[src/rtl/seq_ssg_if.sv]
// Host-side digit write bus and display pin bundle for the seven-segment scanner.
// The signal names match the driver's pin names so board-level wiring stays readable.
interface seq_ssg_if;
    logic [2:0] i_w_sel;
    logic [3:0] i_w_dig;
    logic       we;
    logic [6:0] o_w_out;
    logic [7:0] o_w_sel;

    modport master (
        output i_w_sel,
        output i_w_dig,
        output we,
        input  o_w_out,
        input  o_w_sel
    );

    modport slave (
        input  i_w_sel,
        input  i_w_dig,
        input  we,
        output o_w_out,
        output o_w_sel
    );
endinterface

[src/rtl/seq_ssg.sv]
// Eight-digit common-anode seven-segment scanner with an internal hex digit store.
// Each digit stays selected for SCAN_DIV cycles; segment and enable outputs are registered.
module seq_ssg #(
    parameter int unsigned SCAN_DIV = 16
) (
    input  logic       i_w_clk,
    input  logic       i_w_reset,
    seq_ssg_if.slave   bus
);
    localparam int unsigned PW = (SCAN_DIV > 1) ? $clog2(SCAN_DIV) : 1;
    localparam logic [PW-1:0] PRE_MAX = PW'(SCAN_DIV - 1);

    // Active-low segment pattern for one hex digit, bit0=a .. bit6=g.
    function automatic logic [6:0] seg_decode(input logic [3:0] hex);
        logic [6:0] pat;
        case (hex)
            4'h0:    pat = 7'h40;
            4'h1:    pat = 7'h79;
            4'h2:    pat = 7'h24;
            4'h3:    pat = 7'h30;
            4'h4:    pat = 7'h19;
            4'h5:    pat = 7'h12;
            4'h6:    pat = 7'h02;
            4'h7:    pat = 7'h78;
            4'h8:    pat = 7'h00;
            4'h9:    pat = 7'h10;
            4'hA:    pat = 7'h08;
            4'hB:    pat = 7'h03;
            4'hC:    pat = 7'h46;
            4'hD:    pat = 7'h21;
            4'hE:    pat = 7'h06;
            4'hF:    pat = 7'h0E;
            default: pat = 7'h7F;
        endcase
        return pat;
    endfunction

    logic [3:0]    digit_q [8];
    logic [3:0]    digit_d [8];
    logic [2:0]    idx_q,  idx_d;
    logic [PW-1:0] pre_q,  pre_d;
    logic [6:0]    out_q,  out_d;
    logic [7:0]    sel_q,  sel_d;

    // Digit store: host writes land on the addressed register.
    always_comb begin
        for (int i = 0; i < 8; i++) begin
            digit_d[i] = digit_q[i];
        end
        if (bus.we) begin
            digit_d[bus.i_w_sel] = bus.i_w_dig;
        end else begin
            digit_d[bus.i_w_sel] = digit_q[bus.i_w_sel];
        end
    end

    // Prescaler and scan index: advance to the next digit when the dwell time expires.
    always_comb begin
        pre_d = pre_q;
        idx_d = idx_q;
        if (pre_q == PRE_MAX) begin
            pre_d = {PW{1'b0}};
            idx_d = idx_q + 3'd1;
        end else begin
            pre_d = pre_q + {{(PW-1){1'b0}}, 1'b1};
            idx_d = idx_q;
        end
    end

    // Display drive computed from the index and digit contents held before the edge.
    always_comb begin
        sel_d = ~(8'b0000_0001 << idx_q);
        out_d = seg_decode(digit_q[idx_q]);
    end

    // State registers; reset blanks the display and overrides any concurrent write.
    always_ff @(posedge i_w_clk) begin
        if (i_w_reset) begin
            for (int i = 0; i < 8; i++) begin
                digit_q[i] <= 4'h0;
            end
            idx_q <= 3'd0;
            pre_q <= {PW{1'b0}};
            sel_q <= 8'hFF;
            out_q <= 7'h7F;
        end else begin
            for (int i = 0; i < 8; i++) begin
                digit_q[i] <= digit_d[i];
            end
            idx_q <= idx_d;
            pre_q <= pre_d;
            sel_q <= sel_d;
            out_q <= out_d;
        end
    end

    assign bus.o_w_out = out_q;
    assign bus.o_w_sel = sel_q;
endmodule

[src/flat_wrapper.sv]
// flat-port wrapper written by rule: the top's interface ports become plain ports
module seq_ssg_flat 
#(
    parameter int unsigned SCAN_DIV = 16
)
  (i_w_clk, i_w_reset, bus_i_w_sel, bus_i_w_dig, bus_we, bus_o_w_out, bus_o_w_sel);
  seq_ssg_if bus_i ();
  input  logic i_w_clk;
  input  logic i_w_reset;
  input wire logic [$bits(bus_i.i_w_sel)-1:0] bus_i_w_sel;
  input wire logic [$bits(bus_i.i_w_dig)-1:0] bus_i_w_dig;
  input wire logic [$bits(bus_i.we)-1:0] bus_we;
  output wire logic [$bits(bus_i.o_w_out)-1:0] bus_o_w_out;
  output wire logic [$bits(bus_i.o_w_sel)-1:0] bus_o_w_sel;
  assign bus_i.i_w_sel = bus_i_w_sel;
  assign bus_i.i_w_dig = bus_i_w_dig;
  assign bus_i.we = bus_we;
  assign bus_o_w_out = bus_i.o_w_out;
  assign bus_o_w_sel = bus_i.o_w_sel;
  seq_ssg #(.SCAN_DIV(SCAN_DIV)) u_core (.i_w_clk(i_w_clk), .i_w_reset(i_w_reset), .bus(bus_i));
endmodule
[config.mk]
export PLATFORM = asap7
export DESIGN_NAME = seq_ssg_flat
export DESIGN_NICKNAME = d
export VERILOG_FILES = /design/src/rtl/seq_ssg_if.sv /design/src/rtl/seq_ssg.sv /design/src/flat_wrapper.sv
export SDC_FILE = /design/constraint.sdc
export NUM_CORES = 1
export LEC_CHECK = 0
export ABC_AREA = 1
export BUFFER_PORTS_ARGS = -buffer_cell BUFx3_ASAP7_75t_R
export CELL_PAD_IN_SITES_DETAIL_PLACEMENT = 1
export CELL_PAD_IN_SITES_GLOBAL_PLACEMENT = 1
export CORE_MARGIN = 1
export CORE_UTILIZATION = 40
export CORNER = BC
export DETAILED_ROUTE_END_ITERATION = 16
export HOLD_SLACK_MARGIN = 5.0
export PLACE_DENSITY_LB_ADDON = 0.1
export SLEW_MARGIN = 20
export SYNTH_ARGS = -nofsm -noshare
export SYNTH_HDL_FRONTEND = slang
export SYNTH_SLANG_ARGS = --single-unit
[constraint.sdc]
# times in ps, capacitances in fF
create_clock -name i_w_clk -period 230 [get_ports i_w_clk]
set_input_delay 34.5 -clock i_w_clk [delete_from_list [all_inputs] [get_ports i_w_clk]]
set_output_delay 34.5 -clock i_w_clk [all_outputs]
set_load 2 [all_outputs]
==> results of run 1 <==
-- sequential cells by signal, summed over array words and instances, names as in the netlist, named ones only --
name                count
u_core.digit_q         32
u_core.bus.o_w_sel      8
u_core.bus.o_w_out      7
u_core.pre_q            4
u_core.idx_q            3
-- final timing paths --
path	start	to	slack [ps]	depth (start not counted)
worst max register to register	flip-flop	u_core.bus.o_w_out[2]	24	9
worst min-delay path	bus_we	u_core.digit_q[7][3]	9	3
worst min register to register	u_core.pre_q[1]	u_core.pre_q[1]	45	2
worst max-delay path	flip-flop	u_core.bus.o_w_out[2]	24	9
-- critical path, stage by stage, from the launching register on --
cell	delay, ps
DFFHQNx1	40
BUFx6f	24
INVx6	17
NOR2x1	13
OAI21x1	9
AOI21x1	14
NOR2x2	23
NOR2x1	23
NAND2x1	11
NAND3x1	14
-- cells by family (layout without fill, tap and decap cells) --
logic type / after synthesis / in the layout
compound gates: 124 / 124
simple gates: 145 / 145
flops: 57 / 57
buf+inv: 78 / 103
xor+xnor: 1 / 1
-- per-layer routing --
layer / part of all wire [%] / global-route usage, %
M7: 0 / 0
M6: 0 / 0
M5: 2.8 / 2.80
M4: 5.5 / 2.79
M3: 51 / 15.4
M2: 41 / 16.3
-- through the flow --
stage          total power [uW]  instances
6_report                    878        510
5_1_grt                     902        510
4_1_cts                     885        510
3_5_place_dp                548        494
3_3_place_gp                547        494
2_1_floorplan               523        405
-- power groups by stage --
stage	Clock [uW]	Sequential [uW]	Combinational (uW)
CTS	350	407	128
finish	346	406	127
floorplan	0	417	106
global placement	0	420	127
detailed placement	0	420	128
global route	361	407	134
-- cell usage after synthesis, types with 3 or more instances --
cell      number
DFFHQNx1      57
BUFx2         14
BUFx6f         5
AO21x1        36
AND2x2         7
NAND2x1       42
AND3x1        20
NOR2x2         3
OR4x1          8
NAND3x1        3
INVx1         51
OR5x1          8
INVx2          3
OA21x2         7
NOR2x1        48
OAI21x1       35
AOI21x1       46
NAND2x2        3
-- layout make-up --
class,count,area share [%]
clock inverters,6,1.09
repair buffers,32,5.55
well taps,80,4.35
clock buffers,10,2.53
flip-flops and latches,57,31.0
inverters,55,4.71
multi-input cells,270,50.8
==> run_results.csv, run 1 <==
group,metric,value,unit
min_path,min_path_type,"primary input to flip-flop",
drt,firstDrtPassIters,2,
synthesis,ys_ff_latch,57,
power_and_ir_drop,leakage,0.0328,uW
power_and_ir_drop,clkPwrFrac,39.3,%
clocking,cts_tree,"done",
synthesis,synth_top_area_cell,"DFFHQNx1",
grt,grtUsageTotal,7.62,%
floorplanning,core,119,um^2
synthesis,yosys.area_share.xor_xnor,0.328,%
sta,setup_tns,0,ps
critical_path,crit_path_max_fanout,23,
drt,wl_m3,493,um
synthesis,synth_comb_area_leader,"simple AND/OR/NAND/NOR gates",
synthesis,netlist_area,48.9,um^2
clocking,insertion_delay,48,ps
floorplanning,start_util,41.1,%
sta,drv_slew,0,
sta,setup_ws,23.6,ps
place,placed_cell_area,51.7,um^2
drt,wl_m2,396,um
drt,m4_length,53,um
grt,grt_max_degree,24,
power_and_ir_drop,p_sw,268,uW
clocking,cts-root-buf,"BUFx4",
clocking,ctsResizeCount,0,
clocking,numCtsBuffers,9,
floorplanning,die_x,13.1,um
critical_path,required,265,ps
synthesis,synth.distinct_cells,26,
cells_and_area,regArea,16.6,um^2
critical_path,critPathKind,"flip-flop to flip-flop",
power_and_ir_drop,comb_power_share,14.4,%
cells_and_area,fin_nets,435,
place,dp_hpwl,732,um
drt,vias_per_cell,6.57,
cells_and_area,num_antenna_cells,0,
clocking,clk_path_buf_depth,2,
place,gp_congestion,0.533,
clocking,clock_sinks,57,
critical_path,endpoint_kind,"flip-flop",
cells_and_area,fin_util,45.0,%
critical_path,crit_arrival,242,ps
sta,whs,8.81,ps
cells_and_area,design_area,53.6,um^2
cells_and_area,multiInputGateArea,27.2,um^2
drt,post_drt_wl_per_cell,1.90,um
floorplanning,die-area,170,um^2
synthesis,ys_seq_area_share,34.0,%
synthesis,synth-compound-area-share,27.2,%
power_and_ir_drop,p_seq_share,46.3,%
grt,grt_pass1_vias,3322,
drt,drt_iter0_drc,64,
synthesis,synth_top_area_share,34.0,%
clocking,postCtsHoldBufs,0,
sta,rsz0062_at_grt,"false",
sta,achievable-frequency,4.85,GHz
floorplanning,die_h,13.1,um
clocking,cts_setup_buffers,0,
sta,worst_pin_slew,83.6,ps
cells_and_area,layout_common_cells,"57 x DFFHQNx1, 51 x INVx1, 48 x NOR2x1",
synthesis,netlist_instances,405,
power_and_ir_drop,p_int,610,uW
synthesis,avgSynthCellArea,0.121,um^2
critical_path,startpoint_type,"flip-flop",
synthesis,synth-main-ff-cell,"DFFHQNx1",
power_and_ir_drop,p_sw_share,30.5,%
sta,hold_viol,0,
synthesis,synth_warnings,1,
cells_and_area,layout-drive-gt1-share,17.4,%
run_status,status,"finished, final reports clean",
synthesis,synth_nets,415,
clocking,ctsHtreeMaxLevel,3,
drt,route.detailed.drc,0,
grt,gr-total-overflow,0,
cells_and_area,area_delta_synth_final,9.70,%
sta,slew_headroom,73.9,%
sta,fin_crit,206,ps
sta,finalClockSkew,3.24,ps
synthesis,synth-simple-area-share,28.1,%
drt,routed_wl,971,um
floorplanning,placementRows,40,
place,io_buffer_count,24,
synthesis,async_flop_share,0,%
synthesis,synth_fa_ha_area_share,0,%
synthesis,synthTopCellsByArea,"DFFHQNx1 34%, AOI21x1 11%, NOR2x1 8.6%",
drt,drtAntennaViolNets,0,
drt,dr_total_vias,3352,
sta,finalCritPeriodShare,89.7,%
place,place_ws,20.3,ps
floorplanning,ios,25,
sta,finalSetupViolCount,0,
power_and_ir_drop,power.density,16400,mW/mm^2
cells_and_area,fill_cells,806,
power_and_ir_drop,vdd_drop_max,0.00857,V
grt,grt_pass1_wl,1600,um
cells_and_area,final_common_cell,"DFFHQNx1",
job,max_cap_viol_count,0,
clocking,path_clk_slew,18,ps
No activity file was read; power rests on OpenSTA's default activity.
==> inputs of run 2 (changes only) <==
==> constraint.sdc (replaced) <==
# times in ps, capacitances in fF
create_clock -name i_w_clk -period 255 [get_ports i_w_clk]
set_input_delay 38.25 -clock i_w_clk [delete_from_list [all_inputs] [get_ports i_w_clk]]
set_output_delay 38.25 -clock i_w_clk [all_outputs]
set_load 2 [all_outputs]
==> run_results.csv, run 2 (synthesized netlist as in run 1, its figures left out) <==
group,metric,value,unit
clocking,cts_tree,"done",
clocking,path_clk_slew,16,ps
clocking,insertion_delay,47,ps
place,dp_hpwl,722,um
cells_and_area,area_delta_synth_final,10.0,%
drt,post_drt_wl_per_cell,1.91,um
sta,finalClockSkew,2.53,ps
sta,rsz0062_at_grt,"false",
clocking,clock_sinks,57,
critical_path,crit_arrival,253,ps
job,max_cap_viol_count,0,
cells_and_area,design_area,53.7,um^2
grt,grt-busiest-layer,"M2",
grt,grt_max_degree,42,
grt,gr-total-overflow,0,
grt,gr-usage-m3,14.6,%
floorplanning,die-area,170,um^2
sta,finalCritPeriodShare,84.2,%
grt,m2_usage,17.4,%
power_and_ir_drop,power.density,15400,mW/mm^2
power_and_ir_drop,vdd_drop_max,0.00990,V
critical_path,cpMaxStageDelayCell,"DFFHQNx1",
drt,dr_total_vias,3309,
cells_and_area,largest_register_ffs,32,
grt,grt_pass1_wl,1580,um
critical_path,required,293,ps
clocking,cts-root-buf,"BUFx4",
critical_path,reg2reg_slack,40,ps
sta,setup_tns,0,ps
critical_path,crit_path_max_fanout,14,
drt,vias_per_cell,6.49,
sta,slew_headroom,71.2,%
floorplanning,ios,25,
cells_and_area,fill_cells,817,
cells_and_area,layout_common_cells,"57 x DFFHQNx1, 51 x INVx1, 48 x NOR2x1",
floorplanning,die_x,13.1,um
sta,fin_crit,215,ps
critical_path,crit_chain,"BUFx3, NOR2x1, INVx1, AOI21x1, OAI21x1, NAND2x2, NOR2x1, NOR2x1, AOI21x1, NAND2x1",
clocking,ctsResizeCount,0,
critical_path,crit_top_cell,"NOR2x1",
drt,route.detailed.drc,0,
power_and_ir_drop,leakage,0.0329,uW
floorplanning,core,119,um^2
drt,firstDrtPassIters,2,
floorplanning,start_util,41.1,%
place,placed_cell_area,51.5,um^2
sta,worst_pin_slew,92.0,ps
drt,routed_wl,972,um
min_path,min_path_type,"primary input to flip-flop",
floorplanning,die_h,13.1,um
sta,achievable-frequency,4.66,GHz
clocking,cts_setup_buffers,0,
clocking,clk_path_buf_depth,2,
cells_and_area,num_antenna_cells,0,
place,io_buffer_count,24,
clocking,ctsHtreeMaxLevel,3,
sta,drv_slew,0,
clocking,numCtsBuffers,9,
cells_and_area,final_common_cell,"DFFHQNx1",
cells_and_area,fin_util,45.2,%
critical_path,startpoint_type,"flip-flop",
floorplanning,placementRows,40,
grt,grtUsageTotal,7.62,%
cells_and_area,largest_register,"u_core.digit_q",
cells_and_area,fin_nets,435,
cells_and_area,layout-drive-gt1-share,17.4,%
sta,hold_viol,0,
critical_path,cp_slowest_stage_delay,52,ps
place,gp_congestion,0.528,
grt,grt_pass1_vias,3256,
critical_path,critPathKind,"flip-flop to flip-flop",
sta,finalSetupViolCount,0,
critical_path,endpoint_kind,"flip-flop",
grt,grtUsagem4,2.24,%
drt,drt_iter0_drc,63,
clocking,postCtsHoldBufs,0,
drt,drtAntennaViolNets,0,
run_status,status,"finished, final reports clean",
[run 2: path summary, 6_finish.rpt]
path | to | start | cells past startpoint
min | u_core.digit_q[7][3] | bus_we | 3
max reg2reg | u_core.bus.o_w_out[1] | flip-flop | 10
min reg2reg | u_core.pre_q[1] | u_core.pre_q[1] | 2
max | u_core.bus.o_w_out[1] | flip-flop | 10
[run 2: cell type report]
class                           instances  area [um^2]  area share, %
Timing Repair Buffer                   32         2.86           5.32
Clock inverter                          2        0.146          0.271
Multi-Input combinational cell        270         27.2           50.6
Tap cell                               80         2.33           4.34
Sequential cell                        57         16.6           30.9
Clock buffer                           14         2.06           3.83
Inverter                               55         2.52           4.69
[run 2: critical path, delay by kind of cell (launching register included)]
family / cells / cell delay (ps)
buf+inv: 2 / 42
compound gates: 3 / 30
flops: 1 / 52
simple gates: 5 / 75
[run 2: where the power goes]
part	internal [uW]	leakage, uW	switching, uW
clock	211	0.00187	136
combinational	43.9	0.0221	70.2
sequential	354	0.00890	13.4
[run 2: through the flow]
step / hold slack (ps) / std cells / power, uW / setup slack [ps]
floorplan: 43.4 / 405 / 472 / 65.2
global placement: 44.4 / 494 / 493 / 40.7
detailed placement: 45.2 / 494 / 494 / 40.9
CTS: 13.3 / 510 / 835 / 41.9
global route: 11.5 / 510 / 855 / 32.4
finish: 14.7 / 510 / 828 / 40.3
[run 2: per-layer routing]
metal	up-vias	routed length, um
M1	1368	-
M3	95	470
M4	34	45
M2	1812	425
M6	0	0
M7	-	0
M5	0	31
==> inputs of run 3 (changes only) <==
--- a/config.mk
+++ b/config.mk
@@ -5,7 +5,7 @@
 export SDC_FILE = /design/constraint.sdc
 export NUM_CORES = 1
 export LEC_CHECK = 0
-export ABC_AREA = 1
+export ABC_AREA = 0
 export BUFFER_PORTS_ARGS = -buffer_cell BUFx3_ASAP7_75t_R
 export CELL_PAD_IN_SITES_DETAIL_PLACEMENT = 1
 export CELL_PAD_IN_SITES_GLOBAL_PLACEMENT = 1
==> constraint.sdc (replaced) <==
# times in ps, capacitances in fF
create_clock -name i_w_clk -period 210 [get_ports i_w_clk]
set_input_delay 31.5 -clock i_w_clk [delete_from_list [all_inputs] [get_ports i_w_clk]]
set_output_delay 31.5 -clock i_w_clk [all_outputs]
set_load 2 [all_outputs]
==> run_results.csv, run 3 <==
group,metric,value,unit
synthesis,synth_top_area_share,38.0,%
drt,route.detailed.drc,0,
clocking,cts-root-buf,"BUFx2",
critical_path,startpoint_type,"flip-flop",
drt,routed_wl,936,um
drt,post_drt_wl_per_cell,1.97,um
min_path,min_path_type,"primary input to flip-flop",
sta,hold_viol,0,
floorplanning,die_h,12.5,um
grt,grt_max_degree,31,
floorplanning,core,107,um^2
power_and_ir_drop,leakage,0.0352,uW
sta,rsz0062_at_grt,"true",
sta,setup_tns,0,ps
floorplanning,die-area,155,um^2
cells_and_area,largest_register_ffs,32,
cells_and_area,num_antenna_cells,0,
clocking,ctsHtreeMaxLevel,3,
place,io_buffer_count,24,
clocking,cts_tree,"done",
cells_and_area,stdcell_count,474,
place,placed_cell_area,48.7,um^2
synthesis,synthTopCellsByArea,"DFFHQNx1 38%, OA211x2 11%, NAND2x1 7.8%",
sta,fin_crit,209,ps
sta,finalSetupViolCount,0,
place,gp_congestion,0.528,
synthesis,avgSynthCellArea,0.123,um^2
clocking,postCtsHoldBufs,0,
clocking,clock_sinks,57,
sta,setup_ws,0.720,ps
cells_and_area,fill_cells,733,
critical_path,critPathKind,"flip-flop to flip-flop",
sta,finalClockSkew,3.00,ps
clocking,insertion_delay,46,ps
place,dpl.cell_count,458,
floorplanning,die_x,12.5,um
synthesis,synth_warnings,1,
grt,grt_pass1_wl,1490,um
drt,vias_per_cell,6.93,
synthesis,ys_seq_area_share,38.0,%
grt,gr-total-overflow,0,
critical_path,endpoint_kind,"flip-flop",
drt,drtAntennaViolNets,0,
clocking,numCtsBuffers,9,
synthesis,synth_commonest_cells,"57 x DFFHQNx1, 48 x INVx1, 42 x OA211x2, 39 x NAND2x1, 32 x OR3x1",
power_and_ir_drop,power.density,20100,mW/mm^2
floorplanning,placementRows,38,
run_status,status,"finished, final reports clean",
grt,grtUsageTotal,7.81,%
floorplanning,start_util,40.9,%
cells_and_area,layout-drive-gt1-share,39.4,%
synthesis,synth_most_common_cell,"DFFHQNx1",
drt,dr_total_vias,3285,
synthesis,netlist_instances,357,
synthesis,ys_ff_latch,57,
sta,worst_pin_slew,57.2,ps
job,max_cap_viol_count,0,
floorplanning,ios,25,
cells_and_area,layout_common_cells,"56 x DFFHQNx1, 48 x INVx1, 43 x BUFx3",
clocking,clk_path_buf_depth,2,
cells_and_area,largest_register,"u_core.digit_q",
synthesis,synth.distinct_cells,30,
synthesis,synth_nets,367,
place,place_ws,-7.20,ps
sta,achievable-frequency,4.78,GHz
critical_path,crit_arrival,255,ps
synthesis,netlist_area,43.8,um^2
cells_and_area,design_area,51.5,um^2
power_and_ir_drop,vdd_drop_max,0.00978,V
synthesis,synth_top_area_cell,"DFFHQNx1",
clocking,path_clk_slew,23,ps
cells_and_area,area_delta_synth_final,17.7,%
cells_and_area,fin_nets,403,
synthesis,synth-main-ff-cell,"DFFHQNx1",
sta,finalCritPeriodShare,99.7,%
place,dp_hpwl,686,um
critical_path,required,256,ps
synthesis,async_flop_share,0,%
grt,grt_pass1_vias,3051,
sta,slew_headroom,82.1,%
cells_and_area,final_common_cell,"DFFHQNx1",
sta,drv_slew,0,
drt,drt_iter0_drc,57,
drt,firstDrtPassIters,2,
critical_path,crit_path_max_fanout,22,
-- run 3: changes by cell type after synthesis, sizes merged, moves of 10 or more --
cell	delta
AO21	-22
OAI21	-26
AOI21	-43
AND4	+10
OR3	+33
OA211	+42
NOR2	-49
-- run 3: cell type report --
type                    count  area, um^2  share of cell area (%)
clock buffers              15        2.19                    4.25
flip-flops and latches     57        16.6                    32.3
repair buffers             49        4.72                    9.17
multi-input cells         227        23.5                    45.7
inverters                  49        2.16                    4.19
clock inverters             1      0.0729                   0.142
well taps                  76        2.22                    4.30
-- run 3: routing by layer --
layer / share of wire, % / wire (um) / up-vias / global-route usage (%)
M1: - / - / 1313 / -
M2: 43 / 407 / 1827 / 18.4
M7: 0 / 0 / - / 0
M4: 5.3 / 50 / 33 / 2.09
M5: 3.1 / 29 / 0 / 3.22
M3: 48 / 448 / 112 / 14.7
M6: 0 / 0 / 0 / 0
-- run 3: metrics by stage --
step / util [%] / total power, uW / hold WS, ps
after CTS: 47.7 / 1040 / 8.38
after global placement: 45.5 / 616 / 44.9
after floorplan: - / 579 / 42.6
after global routing: 48.2 / 1060 / 6.62
after detailed placement: 45.5 / 617 / 45.7
final: 48.2 / 1030 / 11.4
-- run 3: power by group --
part           switching (uW)  leakage (uW)  total (uW)  internal, uW
Clock                     165       0.00194         431           266
Sequential               14.2       0.00893         444           430
Combinational            76.1        0.0244         158          82.4
-- run 3: worst max-delay path, cell delays in order (launching register included) --
cell      delay [ps]
DFFHQNx2          50
BUFx12f           19
NAND2x1            7
OA211x2           30
OR3x2             32
AND2x2            20
OA211x2           27
OR3x1             20
-- run 3: cells by family (layout without fill, tap and decap cells) --
kind of cell	after synthesis	after routing	share of synthesized area [%]
buffers and inverters	73	114	9.20
AND/OR/NAND/NOR	136	136	28.8
flip-flops	57	57	38.0
AO/OA/AOI/OAI	87	87	22.7
adder cells (fa/ha/maj)	1	1	0.300
XOR/XNOR	3	3	1.10
-- run 3: worst paths after layout --
path | end | slack, ps | cells after the start | start
setup / recovery | u_core.bus.o_w_out[2] | 0.7 | 7 | flip-flop
hold / removal | u_core.digit_q[0][3] | 11 | 2 | bus_i_w_dig[3]
setup reg to reg | u_core.bus.o_w_out[2] | 0.7 | 7 | flip-flop
hold reg to reg | u_core.pre_q[3] | 46 | 2 | u_core.pre_q[3]
-- run 3: what timing repair did --
action,CTS,global route
resized for setup,3,9
pin swaps,0,5
setup buffers,0,0
endpoints found under the setup margin,2,6
gates cloned,0,0
